==> config.mk <==
export PLATFORM = asap7
export DESIGN_NAME = instr_fetch_unit
export DESIGN_NICKNAME = d
export VERILOG_FILES = /design/src/rtl/instr_fetch_unit_pkg.sv /design/src/rtl/instr_fetch_unit_wait_timer.sv /design/src/rtl/instr_fetch_unit.sv
export SDC_FILE = /design/constraint.sdc
export NUM_CORES = 1
export LEC_CHECK = 0
export ABC_AREA = 1
export BUFFER_PORTS_ARGS = -buffer_cell BUFx4_ASAP7_75t_R
export CORE_MARGIN = 2
export CORE_UTILIZATION = 50
export CORNER = TC
export DETAILED_ROUTE_END_ITERATION = 12
export PLACE_DENSITY_LB_ADDON = 0.08
export SLEW_MARGIN = 20
export SYNTH_ARGS = -nofsm -noshare
export SYNTH_HDL_FRONTEND = slang
export SYNTH_SLANG_ARGS = --single-unit
==> constraint.sdc <==
# times in ps, capacitances in fF
create_clock -name i_clk -period 282 [get_ports i_clk]
set_clock_uncertainty 15 [all_clocks]
set_input_delay 28.2 -clock i_clk [delete_from_list [all_inputs] [get_ports i_clk]]
set_output_delay 28.2 -clock i_clk [all_outputs]
set_load 5 [all_outputs]
==> src/rtl/instr_fetch_unit_pkg.sv <==
// -----------------------------------------------------------------------------
// instr_fetch_unit_pkg
//   Shared definitions for the instruction fetch unit: FSM state encodings,
//   default address width, instruction width and the byte-assembly helper.
//   No ports.
// -----------------------------------------------------------------------------
package instr_fetch_unit_pkg;

  localparam int IFU_ADDR_W_DEF = 16;
  localparam int IFU_INSTR_W    = 16;

  typedef enum logic [2:0] {
    ST_IDLE  = 3'd0,
    ST_LO    = 3'd1,
    ST_HI    = 3'd2,
    ST_DONE  = 3'd3,
    ST_FAULT = 3'd4
  } ifu_state_e;

  // Little-endian: the first byte fetched is the low byte.
  function automatic logic [IFU_INSTR_W-1:0] ifu_assemble(input logic [7:0] hi_byte,
                                                          input logic [7:0] lo_byte);
    return {hi_byte, lo_byte};
  endfunction

endpackage

==> src/rtl/instr_fetch_unit_wait_timer.sv <==
// -----------------------------------------------------------------------------
// ifu_wait_timer
//   Counts consecutive memory wait cycles of one beat and flags the cycle in
//   which the TIMEOUT_CYCLES-th wait occurs. TIMEOUT_CYCLES = 0 disables it.
// Ports
//   i_clk      system clock
//   i_rst_n    asynchronous active-low reset
//   i_clear    restart the count (beat done, new state, no request)
//   i_enable   this cycle is a wait cycle (mem_req && !mem_ready)
//   o_expired  this wait cycle is the last one allowed
// -----------------------------------------------------------------------------
module ifu_wait_timer #(
  parameter int TIMEOUT_CYCLES = 255
) (
  input  logic i_clk,
  input  logic i_rst_n,
  input  logic i_clear,
  input  logic i_enable,
  output logic o_expired
);

  localparam int CNT_W = (TIMEOUT_CYCLES < 2) ? 1 : $clog2(TIMEOUT_CYCLES);
  localparam logic [CNT_W-1:0] LAST_CNT =
    CNT_W'((TIMEOUT_CYCLES > 0) ? TIMEOUT_CYCLES - 1 : 0);
  localparam logic TMR_ON = (TIMEOUT_CYCLES != 0);

  logic [CNT_W-1:0] r_cnt;

  always_ff @(posedge i_clk or negedge i_rst_n) begin
    if (!i_rst_n) begin
      r_cnt <= '0;
    end else if (i_clear) begin
      r_cnt <= '0;
    end else if (TMR_ON && i_enable && (r_cnt != LAST_CNT)) begin
      r_cnt <= r_cnt + 1'b1;
    end
  end

  // Fires on the wait cycle that would be count TIMEOUT_CYCLES, so the FSM
  // leaves for FAULT right after exactly TIMEOUT_CYCLES wait cycles.
  assign o_expired = TMR_ON && i_enable && (r_cnt == LAST_CNT);

endmodule

==> src/rtl/instr_fetch_unit.sv <==
// -----------------------------------------------------------------------------
// instr_fetch_unit
//   Fetches a 16-bit little-endian instruction as two byte beats from a
//   byte-wide ready-handshake memory, holds it with a valid flag, flushes on
//   branches and enters a sticky FAULT state if a beat waits too long.
//   Optional feature macro: IFU_PREFETCH_EN (speculative fetch of base+2 into
//   a one-entry prefetch buffer while the current instruction is held).
//
//   state | meaning
//   IDLE  | no instruction held or in flight
//   LO    | low-byte beat at base (or prefetch address when speculative)
//   HI    | high-byte beat at base+1
//   DONE  | instruction held valid
//   FAULT | memory timeout, terminal until reset
//
// Ports
//   i_clk, i_rst_n        clock, asynchronous active-low reset
//   i_fetch_req/_addr     fetch request and PC (sampled when !o_stall)
//   i_flush               abort in-flight fetch
//   o_instr/_valid        assembled instruction and valid flag
//   o_stall               fetch in progress, requests ignored
//   o_mem_req/_addr       memory read request and byte address
//   i_mem_rdata/_ready    memory read data and beat-complete strobe
//   o_fetch_fault         sticky timeout fault
// -----------------------------------------------------------------------------
module instr_fetch_unit
  import instr_fetch_unit_pkg::*;
#(
  parameter int ADDR_W         = IFU_ADDR_W_DEF,
  parameter int TIMEOUT_CYCLES = 255
) (
  input  logic                   i_clk,
  input  logic                   i_rst_n,
  input  logic                   i_fetch_req,
  input  logic [ADDR_W-1:0]      i_fetch_addr,
  input  logic                   i_flush,
  output logic [IFU_INSTR_W-1:0] o_instr,
  output logic                   o_instr_valid,
  output logic                   o_stall,
  output logic                   o_mem_req,
  output logic [ADDR_W-1:0]      o_mem_addr,
  input  logic [7:0]             i_mem_rdata,
  input  logic                   i_mem_ready,
  output logic                   o_fetch_fault
);

  ifu_state_e             r_state, w_state_nxt;
  logic [ADDR_W-1:0]      r_base, w_base_nxt;
  logic [7:0]             r_lo, w_lo_nxt;
  logic [IFU_INSTR_W-1:0] r_instr, w_instr_nxt;
  logic                   r_instr_valid, w_valid_nxt;
  logic                   w_restart;
  logic                   w_expired;
  logic                   w_tmr_clr;
  logic                   w_tmr_en;
  logic [ADDR_W-1:0]      w_cur_addr;
  logic                   w_beat_state;

  assign w_beat_state = (r_state == ST_LO) || (r_state == ST_HI);

`ifdef IFU_PREFETCH_EN
  logic                   r_spec, w_spec_nxt;
  logic                   r_pend, w_pend_nxt;
  logic [ADDR_W-1:0]      r_pend_addr, w_pend_addr_nxt;
  logic                   r_pf_valid, w_pf_valid_nxt;
  logic [ADDR_W-1:0]      r_pf_addr, w_pf_addr_nxt;
  logic [IFU_INSTR_W-1:0] r_pf_data, w_pf_data_nxt;
  logic                   w_dem_req;
  logic [ADDR_W-1:0]      w_dem_addr;

  // A demand that arrived during a speculative beat is serviced from DONE.
  assign w_dem_req  = r_pend || i_fetch_req;
  assign w_dem_addr = r_pend ? r_pend_addr : i_fetch_addr;
  assign w_cur_addr = r_spec ? r_pf_addr : r_base;
  assign o_stall    = (r_state == ST_FAULT) ||
                      (w_beat_state && (!r_spec || r_pend)) ||
                      ((r_state == ST_DONE) && r_pend);
`else
  assign w_cur_addr = r_base;
  assign o_stall    = w_beat_state || (r_state == ST_FAULT);
`endif

  assign o_mem_req     = w_beat_state;
  assign o_mem_addr    = (r_state == ST_HI) ? (w_cur_addr + ADDR_W'(1)) : w_cur_addr;
  assign o_instr       = r_instr;
  assign o_instr_valid = r_instr_valid;
  assign o_fetch_fault = (r_state == ST_FAULT);

  assign w_tmr_en  = o_mem_req && !i_mem_ready;
  assign w_tmr_clr = w_restart || (w_state_nxt != r_state) || !o_mem_req || i_mem_ready;

  ifu_wait_timer #(
    .TIMEOUT_CYCLES (TIMEOUT_CYCLES)
  ) u_wait_timer (
    .i_clk     (i_clk),
    .i_rst_n   (i_rst_n),
    .i_clear   (w_tmr_clr),
    .i_enable  (w_tmr_en),
    .o_expired (w_expired)
  );

  always_comb begin
    w_state_nxt = r_state;
    w_base_nxt  = r_base;
    w_lo_nxt    = r_lo;
    w_instr_nxt = r_instr;
    w_valid_nxt = r_instr_valid;
    w_restart   = 1'b0;
`ifdef IFU_PREFETCH_EN
    w_spec_nxt      = r_spec;
    w_pend_nxt      = r_pend;
    w_pend_addr_nxt = r_pend_addr;
    w_pf_valid_nxt  = r_pf_valid;
    w_pf_addr_nxt   = r_pf_addr;
    w_pf_data_nxt   = r_pf_data;
    case (r_state)
      ST_IDLE: begin
        if (i_flush) begin
          w_valid_nxt = 1'b0;
        end
        if (i_fetch_req) begin
          w_base_nxt  = i_fetch_addr;
          w_valid_nxt = 1'b0;
          w_state_nxt = ST_LO;
          w_restart   = 1'b1;
        end
      end
      ST_DONE: begin
        if (i_flush) begin
          w_valid_nxt    = 1'b0;
          w_pf_valid_nxt = 1'b0;
          w_pend_nxt     = 1'b0;
          w_state_nxt    = ST_IDLE;
          if (i_fetch_req) begin
            w_base_nxt  = i_fetch_addr;
            w_state_nxt = ST_LO;
            w_restart   = 1'b1;
          end
        end else if (w_dem_req) begin
          w_pend_nxt     = 1'b0;
          w_pf_valid_nxt = 1'b0;
          w_base_nxt     = w_dem_addr;
          if (r_pf_valid && (w_dem_addr == r_pf_addr)) begin
            w_instr_nxt = r_pf_data;
            w_valid_nxt = 1'b1;
          end else begin
            w_valid_nxt = 1'b0;
            w_state_nxt = ST_LO;
            w_restart   = 1'b1;
          end
        end else if (!r_pf_valid) begin
          w_spec_nxt    = 1'b1;
          w_pf_addr_nxt = r_base + ADDR_W'(2);
          w_state_nxt   = ST_LO;
          w_restart     = 1'b1;
        end
      end
      ST_LO, ST_HI: begin
        if (i_flush) begin
          w_valid_nxt    = 1'b0;
          w_pf_valid_nxt = 1'b0;
          w_spec_nxt     = 1'b0;
          w_pend_nxt     = 1'b0;
          w_state_nxt    = ST_IDLE;
          w_restart      = 1'b1;
          if (i_fetch_req) begin
            w_base_nxt  = i_fetch_addr;
            w_state_nxt = ST_LO;
          end
        end else begin
          if (r_spec && !r_pend && i_fetch_req) begin
            w_pend_nxt      = 1'b1;
            w_pend_addr_nxt = i_fetch_addr;
          end
          if (i_mem_ready) begin
            if (r_state == ST_LO) begin
              if (r_spec && r_pend && (r_pend_addr != r_pf_addr)) begin
                // Pending demand misses the prefetch: abandon it after this beat.
                w_spec_nxt     = 1'b0;
                w_pend_nxt     = 1'b0;
                w_pf_valid_nxt = 1'b0;
                w_base_nxt     = r_pend_addr;
                w_valid_nxt    = 1'b0;
                w_restart      = 1'b1;
              end else begin
                w_lo_nxt    = i_mem_rdata;
                w_state_nxt = ST_HI;
              end
            end else if (r_spec) begin
              w_pf_data_nxt  = ifu_assemble(i_mem_rdata, r_lo);
              w_pf_valid_nxt = 1'b1;
              w_spec_nxt     = 1'b0;
              w_state_nxt    = ST_DONE;
            end else begin
              w_instr_nxt = ifu_assemble(i_mem_rdata, r_lo);
              w_valid_nxt = 1'b1;
              w_state_nxt = ST_DONE;
            end
          end else if (w_expired) begin
            w_valid_nxt    = 1'b0;
            w_spec_nxt     = 1'b0;
            w_pend_nxt     = 1'b0;
            w_pf_valid_nxt = 1'b0;
            w_state_nxt    = ST_FAULT;
          end
        end
      end
      ST_FAULT: ;
      default: w_state_nxt = ST_IDLE;
    endcase
`else
    case (r_state)
      ST_IDLE, ST_DONE: begin
        if (i_flush) begin
          w_valid_nxt = 1'b0;
          w_state_nxt = ST_IDLE;
        end
        if (i_fetch_req) begin
          w_base_nxt  = i_fetch_addr;
          w_valid_nxt = 1'b0;
          w_state_nxt = ST_LO;
          w_restart   = 1'b1;
        end
      end
      ST_LO, ST_HI: begin
        // Flush wins over mem_ready in the same cycle; the beat is dropped.
        if (i_flush) begin
          w_valid_nxt = 1'b0;
          w_state_nxt = ST_IDLE;
          w_restart   = 1'b1;
          if (i_fetch_req) begin
            w_base_nxt  = i_fetch_addr;
            w_state_nxt = ST_LO;
          end
        end else if (i_mem_ready) begin
          if (r_state == ST_LO) begin
            w_lo_nxt    = i_mem_rdata;
            w_state_nxt = ST_HI;
          end else begin
            w_instr_nxt = ifu_assemble(i_mem_rdata, r_lo);
            w_valid_nxt = 1'b1;
            w_state_nxt = ST_DONE;
          end
        end else if (w_expired) begin
          w_valid_nxt = 1'b0;
          w_state_nxt = ST_FAULT;
        end
      end
      ST_FAULT: ;
      default: w_state_nxt = ST_IDLE;
    endcase
`endif
  end

  always_ff @(posedge i_clk or negedge i_rst_n) begin
    if (!i_rst_n) begin
      r_state       <= ST_IDLE;
      r_base        <= '0;
      r_lo          <= '0;
      r_instr       <= '0;
      r_instr_valid <= 1'b0;
    end else begin
      r_state       <= w_state_nxt;
      r_base        <= w_base_nxt;
      r_lo          <= w_lo_nxt;
      r_instr       <= w_instr_nxt;
      r_instr_valid <= w_valid_nxt;
    end
  end

`ifdef IFU_PREFETCH_EN
  always_ff @(posedge i_clk or negedge i_rst_n) begin
    if (!i_rst_n) begin
      r_spec      <= 1'b0;
      r_pend      <= 1'b0;
      r_pend_addr <= '0;
      r_pf_valid  <= 1'b0;
      r_pf_addr   <= '0;
      r_pf_data   <= '0;
    end else begin
      r_spec      <= w_spec_nxt;
      r_pend      <= w_pend_nxt;
      r_pend_addr <= w_pend_addr_nxt;
      r_pf_valid  <= w_pf_valid_nxt;
      r_pf_addr   <= w_pf_addr_nxt;
      r_pf_data   <= w_pf_data_nxt;
    end
  end
`endif

endmodule
==> reports/qor.txt <==
Largest net degree at the start of global routing: 53
Least-Margin Pin Slew: 240.0 ps
Family with the most delay on the worst path: simple AND/OR/NAND/NOR gates
Run status: finished, violations left
MaxCap Viol Count: 0
Grt total ovfl: 0
Area leader, netlist: DFFASRHQNx1
Starting Density: 52.42%
Core area: 87.25 um2
M2 Routed Length: 340 um
DRC errors left: 0
XOR/XNOR Fraction of Synth Area: 5.260%
Worst reg2reg startpoint: r_state[1]
Share of Yosys cell area claimed by the top area cell type: 43.10%
Final WS setup: -62.25 ps
Num Clock Sinks: 52
Crit Path Class: reg2out
H-tree depth: 2
Latest clock arrival within the worst-skew pair: 60 ps
Static leakage: 60.90 nW
Post-Synthesis Cells: 327
Max FO, Critical Path: 4
Synth top area cells: DFFASRHQNx1 (43%), NAND2x1 (10%), NOR2x1 (8.8%)
Fmax: 2905 MHz
Vias in the first global route: 3451
Critical path, cell by cell: INVx4 > NAND3x2 > NOR2x2 > NAND2x2 > NOR2x2 > XOR2x2 > BUFx6f
Die area: 184.0 um2
Unique masters post-synth: 29
Rel. slew slack: 25.01%
Levels on crit path: 7
Crit path capture: o_mem_addr[8]
ANT nets after route: 0
Final-layout fill cell count: 374
Number of port buffers: 64
Worst setup path start: r_state[1]
Slowest cell on crit path: DFFASRHQNx1
Adder-cell area share of the yosys netlist: 0%
Slowest cell delay on critical path: 82 ps
IO Pins: 65
Routed wl M3: 554 um
Dpl cell area: 58.51 um2
Min-delay worst type: in2reg
CP bufs+invs: 2
Syn-to-layout area delta: 57.32%
Final worst path period share: 122.1%
DR vias/cell: 5.588
Largest family of logic cells by synthesized area: simple AND/OR/NAND/NOR gates
Share of cells above drive strength 1: 51.05%
Gpl congestion: 0.5880
CTS tree: done
Critical Path Source Type: flip-flop
First DRT Iteration DRCs: 60
Failing checks: setup timing
Core Rows: 34
Layout Cells excl Fill: 638
M4 routed WL: 92 um
Final worst path period need: 344.2 ps
Compound-cell area share of the yosys netlist: 15.08%
Most frequent CP cell: NOR2x2
Final Hold Viols: 0
Die width: 13.56 um
RSZ-0062 raised after global routing: true
Synthesized area: 45.74 um2
Antenna cell count: 0
Via count: 3565
Flop-to-flop setup slack: -22 ps
Syn avg cell area: 0.1399 um2
Setup-failing EPs final: 70
Nets: 598
Hold Path Origin: i_mem_ready
Worst VDD drop: 0.006338 V
Required @ worst endpoint: 239 ps
Clock Tree Root: BUFx2
Clock buffer count from CTS: 5
Number of instances in the placed design: 529
Post-synthesis simple-gate area fraction: 28.98%
Cell Pwr Density: 17620 nW/um2
Final Cell Area: 71.95 um2
First-pass GRT wire length: 1606 um
CTS max path bufs: 2
Total GRT Usage: 6.681%
Worst EP arrival: 301 ps
Clock slew at reported path FFs: 50 ps
Number of synthesized register bits: 52
Wire per inst: 1.610 um
Seq/Total Area, Yosys: 43.10%
Yosys warns: 1
Worst r2r path cells: 10
Fin. max-slew vios: 0
FF-to-FF End: o_instr[3]
Final wirelength: 1027 um
Crit path capture type: primary output
Hpwl dp: 702.6 um
Core Util, Final: 82.47%
Die height: 13.56 um
1st-pass router iterations: 3
-- worst min-delay path by stage --
| stage | endpoint | slack (ps) | depth (start not counted) |
|---|---|---|---|
| after CTS | o_instr_valid | 1 | 6 |
| after detailed placement | o_instr[6] | 43 | 1 |
| after global routing | r_base[12] | -0.3 | 5 |
| final | u_wait_timer.r_cnt[3] | 3 | 4 |
| after global placement | o_instr[6] | 41 | 1 |
| after floorplan | o_instr[0] | -8 | 0 |
-- layout by cell type, fill, tap and decap left out, types with 2 or more instances in the layout --
master,netlist,final
NOR3x1,7,6
OA21x2,11,11
BUFx2,5,66
AOI21x1,6,6
XOR2x2,14,14
AO21x1,22,22
INVx1,38,33
OAI21x1,27,27
NOR2x1,46,37
DFFASRHQNx1,52,52
NAND2x2,3,26
BUFx12f,0,3
AND2x2,7,6
INVx4,2,3
NAND2x1,53,30
BUFx4,0,47
BUFx3,4,47
NOR2x2,3,12
AND3x1,10,9
INVx5,0,2
INVx2,1,4
TIEHIx1,1,52
BUFx6f,4,40
NAND3x2,1,2
-- Yosys cell counts --
master,count
DFFASRHQNx1,52
NOR2x1,46
NOR3x1,7
AOI21x1,6
XNOR2x2,1
OAI21x1,27
NAND3x2,1
INVx2,1
INVx1,38
TIEHIx1,1
OA21x2,11
INVx4,2
OR2x2,1
NAND2x2,3
AND2x2,7
NAND2x1,53
OR3x1,1
AND5x1,1
AND3x1,10
AND4x1,1
NOR2x2,3
BUFx2,5
BUFx4f,2
XOR2x2,14
BUFx6f,4
OR4x1,1
NAND3x1,2
BUFx3,4
AO21x1,22
-- worst register-to-register path: cells and delay by family (launching register included) --
family | cells | stage delay [ps]
buffers and inverters | 7 | 130
AND/OR/NAND/NOR | 2 | 45
AO/OA/AOI/OAI | 1 | 21
flip-flops | 1 | 82
-- routing by layer --
| layer | global-route usage, % | share of wire (%) | up-vias |
|---|---|---|---|
| M1 | - | - | 1446 |
| M2 | 13.30 | 33 | 1898 |
| M3 | 14.73 | 54 | 181 |
| M4 | 2.304 | 9.0 | 40 |
| M5 | 1.981 | 3.8 | 0 |
| M6 | 0 | 0 | 0 |
| M7 | 0 | 0 | - |
-- logic make-up after synthesis --
| group | Yosys count |
|---|---|
| and+or+nand+nor | 137 |
| AOI/OAI and AO/OA | 66 |
| buffers and inverters | 56 |
| DFF | 52 |
| xor gates and xnor gates | 15 |
| other | 1 |
-- sequential cells by signal, summed over array words and instances (netlist names) --
name and flops:
r_state 3, r_lo 8, o_instr_valid 1, u_wait_timer.r_cnt 8, r_base 16, o_instr 16
-- metrics by stage --
step | setup TNS (ps) | hold WS [ps] | power [mW] | setup WS, ps
floorplan | -78.57 | -7.963 | 0.7727 | -5.696
global placement | 0 | 41.32 | 0.9698 | 3.691
detailed placement | 0 | 42.58 | 0.9739 | 2.615
CTS | -872.4 | 1.219 | 1.211 | -58.01
global route | -2168 | -0.2502 | 1.313 | -73.25
finish | -1587 | 2.808 | 1.268 | -62.25
-- report_power, final --
group / internal (mW) / switching, mW
registers: 0.291 / 0.0541
logic: 0.410 / 0.402
clock network: 0.0377 / 0.0733
-- area by class of cell --
cell class                      instances  area [um2]  area share, %
Inverter                               41       2.056          2.857
Sequential cell                        52       19.71          27.40
Tie cell                               52       2.274          3.161
Timing Repair Buffer                  199       20.09          27.92
Clock buffer                            6      0.5686         0.7903
Multi-Input combinational cell        218       24.86          34.55
Tap cell                               68       1.983          2.756
Clock inverter                          2      0.4082         0.5674
-- what timing repair did --
| item | in CTS | in global routing |
|---|---|---|
| hold endpoints to repair | 86 | 7 |
| setup endpoints to repair | 27 | 55 |
| hold buffers | 53 | 7 |
| gates cloned | 1 | 3 |
| gates resized for setup | 72 | 40 |
| pin swaps | 32 | 42 |
| setup buffers | 27 | 12 |
Note: power is estimated with default switching activity, not from simulation.
